### config.mk
export PLATFORM = asap7
export DESIGN_NAME = sync_fifo_core
export DESIGN_NICKNAME = d
export VERILOG_FILES = /design/src/rtl/sync_fifo_core.sv
export SDC_FILE = /design/constraint.sdc
export NUM_CORES = 1
export LEC_CHECK = 0
export ABC_AREA = 1
export BUFFER_PORTS_ARGS = -buffer_cell BUFx2_ASAP7_75t_R
export CORE_ASPECT_RATIO = 0.75
export CORE_MARGIN = 2
export CORE_UTILIZATION = 38
export CORNER = BC
export DETAILED_ROUTE_END_ITERATION = 8
export GPL_TIMING_DRIVEN = 0
export PLACE_DENSITY = 0.65
export REMOVE_ABC_BUFFERS = 1
export SLEW_MARGIN = 20
export SYNTH_ARGS = -nofsm -noshare
export SYNTH_HDL_FRONTEND = slang
export SYNTH_SLANG_ARGS = --single-unit
### constraint.sdc
# times in ps, capacitances in fF
create_clock -name clk -period 266 [get_ports clk]
set_input_delay 0 -clock clk [delete_from_list [all_inputs] [get_ports clk]]
set_output_delay 0 -clock clk [all_outputs]
set_load 1 [all_outputs]
### src/rtl/sync_fifo_core.sv
// sync_fifo_core: single-clock FIFO with registered read data and full/empty flow control.
// Defining SYNC_FIFO_STATUS_EN adds the count, overflow and underflow status outputs.
module sync_fifo_core #(
    parameter int DATA_WIDTH = 8,
    parameter int DEPTH      = 16,
    parameter int ADDR_WIDTH = $clog2(DEPTH)
) (
    input  logic                  clk,
    input  logic                  rst_n,
    input  logic [DATA_WIDTH-1:0] data_in,
    input  logic                  wr_en,
    input  logic                  rd_en,
    output logic [DATA_WIDTH-1:0] data_out,
    output logic                  full,
    output logic                  empty
`ifdef SYNC_FIFO_STATUS_EN
    ,
    output logic [ADDR_WIDTH:0]   count,
    output logic                  overflow,
    output logic                  underflow
`endif
);

    localparam logic [ADDR_WIDTH:0] PTR_ONE = {{ADDR_WIDTH{1'b0}}, 1'b1};

    logic [DATA_WIDTH-1:0] mem [DEPTH];

    logic [ADDR_WIDTH:0] wptr;
    logic [ADDR_WIDTH:0] rptr;
    logic [ADDR_WIDTH:0] wptr_nxt;
    logic [ADDR_WIDTH:0] rptr_nxt;
    logic                wr_acc;
    logic                rd_acc;

    // Pointer MSB is the wrap bit: equal low bits with differing wrap bits means a full lap ahead.
    assign empty = (wptr == rptr);
    assign full  = (wptr[ADDR_WIDTH] != rptr[ADDR_WIDTH]) &&
                   (wptr[ADDR_WIDTH-1:0] == rptr[ADDR_WIDTH-1:0]);

    always_comb begin
        // NOTE: every always_comb output gets a default first so no path can infer a latch.
        wptr_nxt = wptr;
        rptr_nxt = rptr;
        rd_acc   = rd_en && !empty;
        // A read in the same cycle frees a slot, so a write at full is still accepted.
        wr_acc   = wr_en && (!full || rd_acc);
        if (wr_acc) begin
            wptr_nxt = wptr + PTR_ONE;
        end
        if (rd_acc) begin
            rptr_nxt = rptr + PTR_ONE;
        end
    end

    // rst_n is active-high in this block despite its name.
    always_ff @(posedge clk or posedge rst_n) begin
        // NOTE: registered state uses non-blocking assignments so every flop samples pre-edge values.
        if (rst_n) begin
            wptr     <= '0;
            rptr     <= '0;
            data_out <= '0;
        end else begin
            wptr <= wptr_nxt;
            rptr <= rptr_nxt;
            if (rd_acc) begin
                data_out <= mem[rptr[ADDR_WIDTH-1:0]];
            end
        end
    end

    // NOTE: storage is deliberately not reset; the pointers alone define which entries are valid.
    always_ff @(posedge clk) begin
        if (wr_acc) begin
            mem[wptr[ADDR_WIDTH-1:0]] <= data_in;
        end
    end

`ifdef SYNC_FIFO_STATUS_EN
    logic [ADDR_WIDTH:0] count_nxt;

    always_comb begin
        count_nxt = count;
        case ({wr_acc, rd_acc})
            2'b10:   count_nxt = count + PTR_ONE;
            2'b01:   count_nxt = count - PTR_ONE;
            default: count_nxt = count;
        endcase
    end

    // Overflow/underflow are sticky until reset so software can poll them late.
    always_ff @(posedge clk or posedge rst_n) begin
        if (rst_n) begin
            count     <= '0;
            overflow  <= 1'b0;
            underflow <= 1'b0;
        end else begin
            count <= count_nxt;
            if (wr_en && full && !rd_acc) begin
                overflow <= 1'b1;
            end
            if (rd_en && empty) begin
                underflow <= 1'b1;
            end
        end
    end
`endif

endmodule

==> flow_summary_export.csv, run 1 <==
group,metric,value,unit
min_path,whs_endpoint,"mem[4][1]",
worst_setup_path,crit_slowest_cell,"AND3x1",
pwr,leakagePower,95.7,nW
worst_setup_path,reg2reg_to,"mem[7][6]",
floorplan,io_pins,22,
pwr,peakVddDrop,9.99,mV
detailed_routing,drc_errors,0,
worst_setup_path,path_max_fanout,9,
layout,fin_util,43.7,%
status,status,"finished, violations left",
layout,syn_to_final_growth,12.8,%
min_path,worstHoldStart,"data_in[1]",
detailed_routing,wl_m4,352,µm
worst_setup_path,r2r-start,"wptr[2]",
timing,worst_pin_slew,148,ps
layout,diodes,0,
detailed_routing,route.m3.wl,1310,µm
placed_design,port-buffer-count,21,
synth,synth-simple-area-share,33.3,%
clocking,clock_sink_count,146,
detailed_routing,routed_wl,3070,µm
worst_setup_path,critPathLaunchType,"flip-flop",
timing,slew_headroom,53.7,%
floorplan,dieArea,546,µm²
grt,grt_pass1_vias,7950,
detailed_routing,top_layer,"M5",
synth,ys_ff_latch,146,
detailed_routing,wl_per_cell,2.47,µm
grt,track_usage,6.83,%
clocking,clkTransAtPathRegs,11,ps
timing,holdWs,-1.59,ps
min_path,hold_path_class,"input pin to flip-flop",
detailed_routing,m2_length,1380,µm
worst_setup_path,r2r_cells,7,
synth,synth_compound_area_share,22.4,%
floorplan,die_w,26.3,µm
timing,fin_crit_sh,99.4,%
detailed_routing,dr.pass1.iters,4,
worst_setup_path,cp_cell_sequence,"BUFx3, BUFx3, INVx1, AND3x1, INVx2, OAI21x1, NAND2x1",
clocking,tritoncts,"built",
worst_setup_path,crit_path_end_kind,"flip-flop",
detailed_routing,num_vias,9147,
timing,fin_crit,264,ps
detailed_routing,drtAntennaViolNets,0,
synth,synthAdderAreaFrac,0,%
clocking,h-tree-depth,4,
placed_design,dp_hpwl,2010,µm
status,violations,"negative hold slack",
floorplan,initial_core_util,38.7,%
timing,finClkSkew,17.5,ps
worst_setup_path,reg2reg_slack,2,ps
grt,grt_max_degree,35,
grt,overflow,0,
timing,fmax,3.78,GHz
layout,n_fill_cell,1684,
floorplan,die_h,20.7,µm
worst_setup_path,crit_top_cell,"BUFx3",
worst_setup_path,worstSetupPathType,"flip-flop to flip-flop",
timing,finalSetupViolCount,0,
synth,synth_xor_area_share,1.73,%
synth,yosys_warnings,1,
grt,grt_pass1_wl,4640,µm
clocking,cts_root_buf,"BUFx8",
worst_setup_path,slowest_delay,64,ps
worst_setup_path,cp_data_arrival_time,317,ps
detailed_routing,drt-vias-per-instance,7.34,
layout,drive_above_1_share,25.3,%
clocking,clk_latency,71,ps
clocking,clock_path_buffers,2,
placed_design,dpl-instance-area,145,µm²
synth,synth_cell_types,31,
floorplan,core_area,366,µm²
synth,syn_inst,1036,
run,maxCapViolations,0,
timing,drv_slew,0,
timing,timing.setup.tns,0,ps
worst_setup_path,critPathRequiredTime,319,ps
layout,nNetsFinal,1124,
floorplan,fp-row-count,61,
layout,regArea,44.1,µm²
layout,multi_input_area,81.7,µm²
layout,final_cell_area,160,µm²
synth,syn-cell-area,142,µm²
synth,seq_area_frac_synth,31.1,%
timing,hold_viol,3,
detailed_routing,drtIter0Drc,95,
placed_design,gp_congestion,0.560,
clocking,numCtsBuffers,17,
min_path,min_path_cells,3,
synth,synth_area_per_cell,0.137,µm²
synth,synth_comb_area_leader,"simple AND/OR/NAND/NOR gates",
pwr,powerDensity,37900,nW/µm²
[where the power goes]
part	switching, W	total (W)	internal, W
Clock	0.000394	0.00117	0.000776
Sequential	0.000216	0.00177	0.00156
Combinational	0.00190	0.00312	0.00122
[cells in the mapped netlist, drive strengths merged]
| cell | count | area share, % |
|---|---|---|
| AND2 | 15 | 0.92 |
| DFFASRHQN | 18 | 4.8 |
| BUF | 85 | 6.3 |
| NAND2 | 147 | 11 |
| AO21 | 49 | 3.0 |
| NOR2 | 36 | 2.3 |
| NOR3 | 2 | 0.32 |
| AOI22 | 14 | 1.4 |
| XOR2 | 9 | 1.0 |
| TIEHI | 1 | 0.031 |
| INV | 166 | 5.1 |
| DFFHQN | 128 | 26 |
| OAI21 | 156 | 13 |
| OA21 | 8 | 0.58 |
| AOI211 | 5 | 0.62 |
| XNOR2 | 6 | 0.71 |
| OAI22 | 4 | 0.41 |
| AOI21 | 43 | 3.5 |
| AND3 | 13 | 0.80 |
| NAND3 | 131 | 18 |
[layer usage]
layer | track usage [%] | vias up
M1 | - | 3413
M5 | 1.08 | 0
M7 | 0 | -
M4 | 2.44 | 42
M6 | 0 | 0
M2 | 18.6 | 5168
M3 | 11.4 | 524
[cells in the final DEF, fill, tap and decap left out, types with 34 or more instances in the layout]
master    count
DFFHQNx1    128
NOR2x1       34
NAND3x2      38
NAND2x1     106
AO21x1       49
AOI21x1      43
OAI21x1     156
BUFx3        52
BUFx2        40
NAND2x2      41
NAND3x1      93
INVx1       156
[repair_timing]
| action | in CTS | in global routing |
|---|---|---|
| setup buffers | 33 | 27 |
| hold endpoints to repair | 64 | 7 |
| hold buffers | 14 | 3 |
| pin swaps | 5 | 4 |
| resized for setup | 7 | 17 |
| endpoints found under the setup margin | 144 | 78 |
[logic make-up after synthesis]
kind of cell / after synthesis
AND/OR/NAND/NOR: 344
AO/OA/AOI/OAI: 279
other: 1
flip-flops: 146
buffers and inverters: 251
XOR/XNOR: 15
[worst max-delay path by stage]
stage	endpoint	start	cells after the start	slack, ps
final	mem[7][6]	wptr[2]	7	2
after global routing	mem[13][1]	wptr[2]	11	-3
after CTS	data_out[4]	rptr[0]	10	0.4
after detailed placement	data_out[5]	rptr[1]	7	-128
after global placement	wptr[2]	rptr[0]	7	-753
after floorplan	wptr[2]	rptr[0]	7	-617
[cell type report]
type                    count  share of cell area [%]
multi-input cells         638                    51.0
repair buffers            125                    9.31
inverters                 166                    4.64
well taps                 122                    2.22
tie cells                  18                   0.492
clock buffers              28                    4.50
flip-flops and latches    146                    27.6
clock inverters             4                   0.219
[flip-flops by register name, summed over array words and instances, names as in the netlist]
signal / flops
mem: 128
data_out: 8
rptr: 5
wptr: 5
[critical path: cells and delay by family, from the launching register on]
family	cells	cell delay [ps]
buf+inv	4	101
simple gates	2	72
flops	1	46
compound gates	1	19
[through the flow]
stage / std cells / worst slack, ps / hold slack [ps] / power (W)
2_1_floorplan: 968 / -617 / 3.92 / 0.00431
3_3_place_gp: 1111 / -753 / 30.0 / 0.00473
3_5_place_dp: 1142 / -128 / 30.4 / 0.00475
4_1_cts: 1218 / 0.397 / 0.800 / 0.00602
5_1_grt: 1247 / -3.17 / 0.106 / 0.00626
6_report: 1247 / 1.71 / -1.59 / 0.00606
No activity file was read; power rests on OpenSTA's default activity.
==> run 2, diff against run 1 <==
CTS_BUF_LIST = BUFx16f_ASAP7_75t_R   (was default)
==> run 2 against run 1 <==
Net effect: utilization decreased by 0.80 points; maximum frequency down 0.40%; largest power group unchanged; non-clock buffer count fell by 20; via count down 0.62%; the run still ends with negative hold slack unresolved; die area did not move.
==> flow_summary_export.csv, run 2 (same netlist as run 1, synthesis figures left out) <==
group,metric,value,unit
placed_design,place_ws,-128,ps
worst_setup_path,crit_path_end_kind,"flip-flop",
detailed_routing,routed_wl,3050,µm
run,maxCapViolations,0,
placed_design,dp_hpwl,2010,µm
timing,holdWs,-1.72,ps
pwr,finalPower,0.00586,W
grt,grt_max_degree,35,
worst_setup_path,critPathRequiredTime,310,ps
grt,grt_pass1_wl,4610,µm
floorplan,die_h,20.7,µm
timing,rsz0062_at_grt,"yes",
worst_setup_path,reg2reg_slack,0.7,ps
worst_setup_path,worstSetupPathType,"flip-flop to flip-flop",
worst_setup_path,critPathLaunchType,"flip-flop",
clocking,clock_path_buffers,2,
layout,syn_to_final_growth,10.7,%
clocking,tritoncts,"built",
timing,slew_headroom,55.4,%
layout,drive_above_1_share,23.5,%
clocking,cts_root_buf,"BUFx16f",
floorplan,die_w,26.3,µm
layout,largest_register_ffs,128,
timing,drv_slew,0,
placed_design,gp_congestion,0.560,
clocking,clk_latency,60,ps
timing,finClkSkew,16.6,ps
timing,setup_slack,0.656,ps
worst_setup_path,crit_top_cell,"OAI21x1",
detailed_routing,num_vias,9090,
clocking,h-tree-depth,4,
worst_setup_path,cp_data_arrival_time,310,ps
floorplan,core_area,366,µm²
clocking,numCtsBuffers,17,
worst_setup_path,crit_slowest_cell,"DFFASRHQNx1",
detailed_routing,wl_m4,334,µm
status,status,"finished, violations left",
timing,fin_crit_sh,99.8,%
layout,nNetsFinal,1104,
worst_setup_path,r2r-start,"wptr[2]",
floorplan,initial_core_util,38.7,%
detailed_routing,dr.pass1.iters,4,
floorplan,io_pins,22,
min_path,hold_path_class,"input pin to async pin",
status,violations,"negative hold slack",
placed_design,port-buffer-count,21,
pwr,peakVddDrop,9.62,mV
clocking,clkTransAtPathRegs,12,ps
worst_setup_path,path_max_fanout,23,
timing,worst_pin_slew,143,ps
grt,track_usage,6.78,%
worst_setup_path,slowest_delay,46,ps
detailed_routing,drtIter0Drc,94,
detailed_routing,m2_length,1380,µm
detailed_routing,drtAntennaViolNets,0,
worst_setup_path,crit_start,"wptr[2]",
timing,fin_crit,265,ps
worst_setup_path,cp_cell_sequence,"BUFx3, XOR2x2, NOR2x1, NAND3x1, OAI21x1, BUFx10, BUFx12, BUFx16f, OAI21x1, NAND2x2",
layout,layout_commonest_cell,"INVx1",
pwr,powerDensity,37300,nW/µm²
timing,fmax,3.77,GHz
pwr,leakagePower,93.0,nW
detailed_routing,wl_per_cell,2.48,µm
floorplan,fp-row-count,61,
grt,grt_pass1_vias,7870,
timing,finalSetupViolCount,0,
floorplan,dieArea,546,µm²
detailed_routing,drt-vias-per-instance,7.41,
timing,hold_viol,2,
layout,final_cell_mix,"161 x INVx1, 156 x OAI21x1, 128 x DFFHQNx1, 106 x NAND2x1, 93 x NAND3x1",
clocking,clock_sink_count,146,
layout,diodes,0,
detailed_routing,route.m3.wl,1300,µm
grt,overflow,0,
detailed_routing,drc_errors,0,
[run 2: where the power goes]
part           total [W]  switching, W  internal (W)
combinational    0.00308       0.00189       0.00118
sequential       0.00178      0.000215       0.00156
clock            0.00101      0.000395      0.000610
total            0.00586       0.00250       0.00335
[run 2: through the flow]
step / instance area (µm²) / util [%] / TNS (ps) / instances / hold slack (ps)
2_1_floorplan: 134 / - / -77781 / 968 / 3.92
3_3_place_gp: 139 / 37.9 / -94190 / 1111 / 30.0
3_5_place_dp: 145 / 39.6 / -10006 / 1142 / 30.4
4_1_cts: 155 / 42.2 / 0 / 1204 / 2.86
5_1_grt: 157 / 42.9 / -10.0 / 1227 / 3.68
6_report: 157 / 42.9 / 0 / 1227 / -1.72
[run 2: area by class of cell]
type                       instances  area, µm²
tap                              122       3.56
tie                               18      0.787
clock inverter                    15      0.962
sequential                       146       44.1
multi-input combinational        638       81.7
timing repair buffer             105       13.1
fill                            1702        209
clock buffer                      17       5.45
inverter                         166       7.39
[run 2: repair_timing]
item,in CTS,in global routing
hold endpoints to repair,43,0
pin swaps,5,1
gates resized for setup,8,10
setup buffers,28,24
hold buffers,5,0
endpoints found under the setup margin,144,62
[run 2: layer usage]
metal  track usage (%)  part of all wire (%)  vias to the layer above
M7                   0                     0                        -
M6                   0                     0                        0
M5                1.05                   1.1                        0
M4                2.33                    11                       34
M3                11.3                    43                      488
M2                18.7                    45                     5192
M1                   -                     -                     3376
[run 2: final timing paths]
path	end	cells past startpoint
max	mem[0][6]	10
min	data_out[0]	4
max reg2reg	mem[0][6]	10
min reg2reg	mem[7][7]	3
max in group asynchronous	data_out[2]	4
min in group clk	mem[12][4]	3
[run 2: worst max-delay path, delay by kind of cell, from the launching register on]
kind	cells	cell delay, ps
buffers and inverters	4	94
flip-flops	1	46
AND/OR/NAND/NOR	3	34
AO/OA/AOI/OAI	2	28
XOR/XNOR	1	20
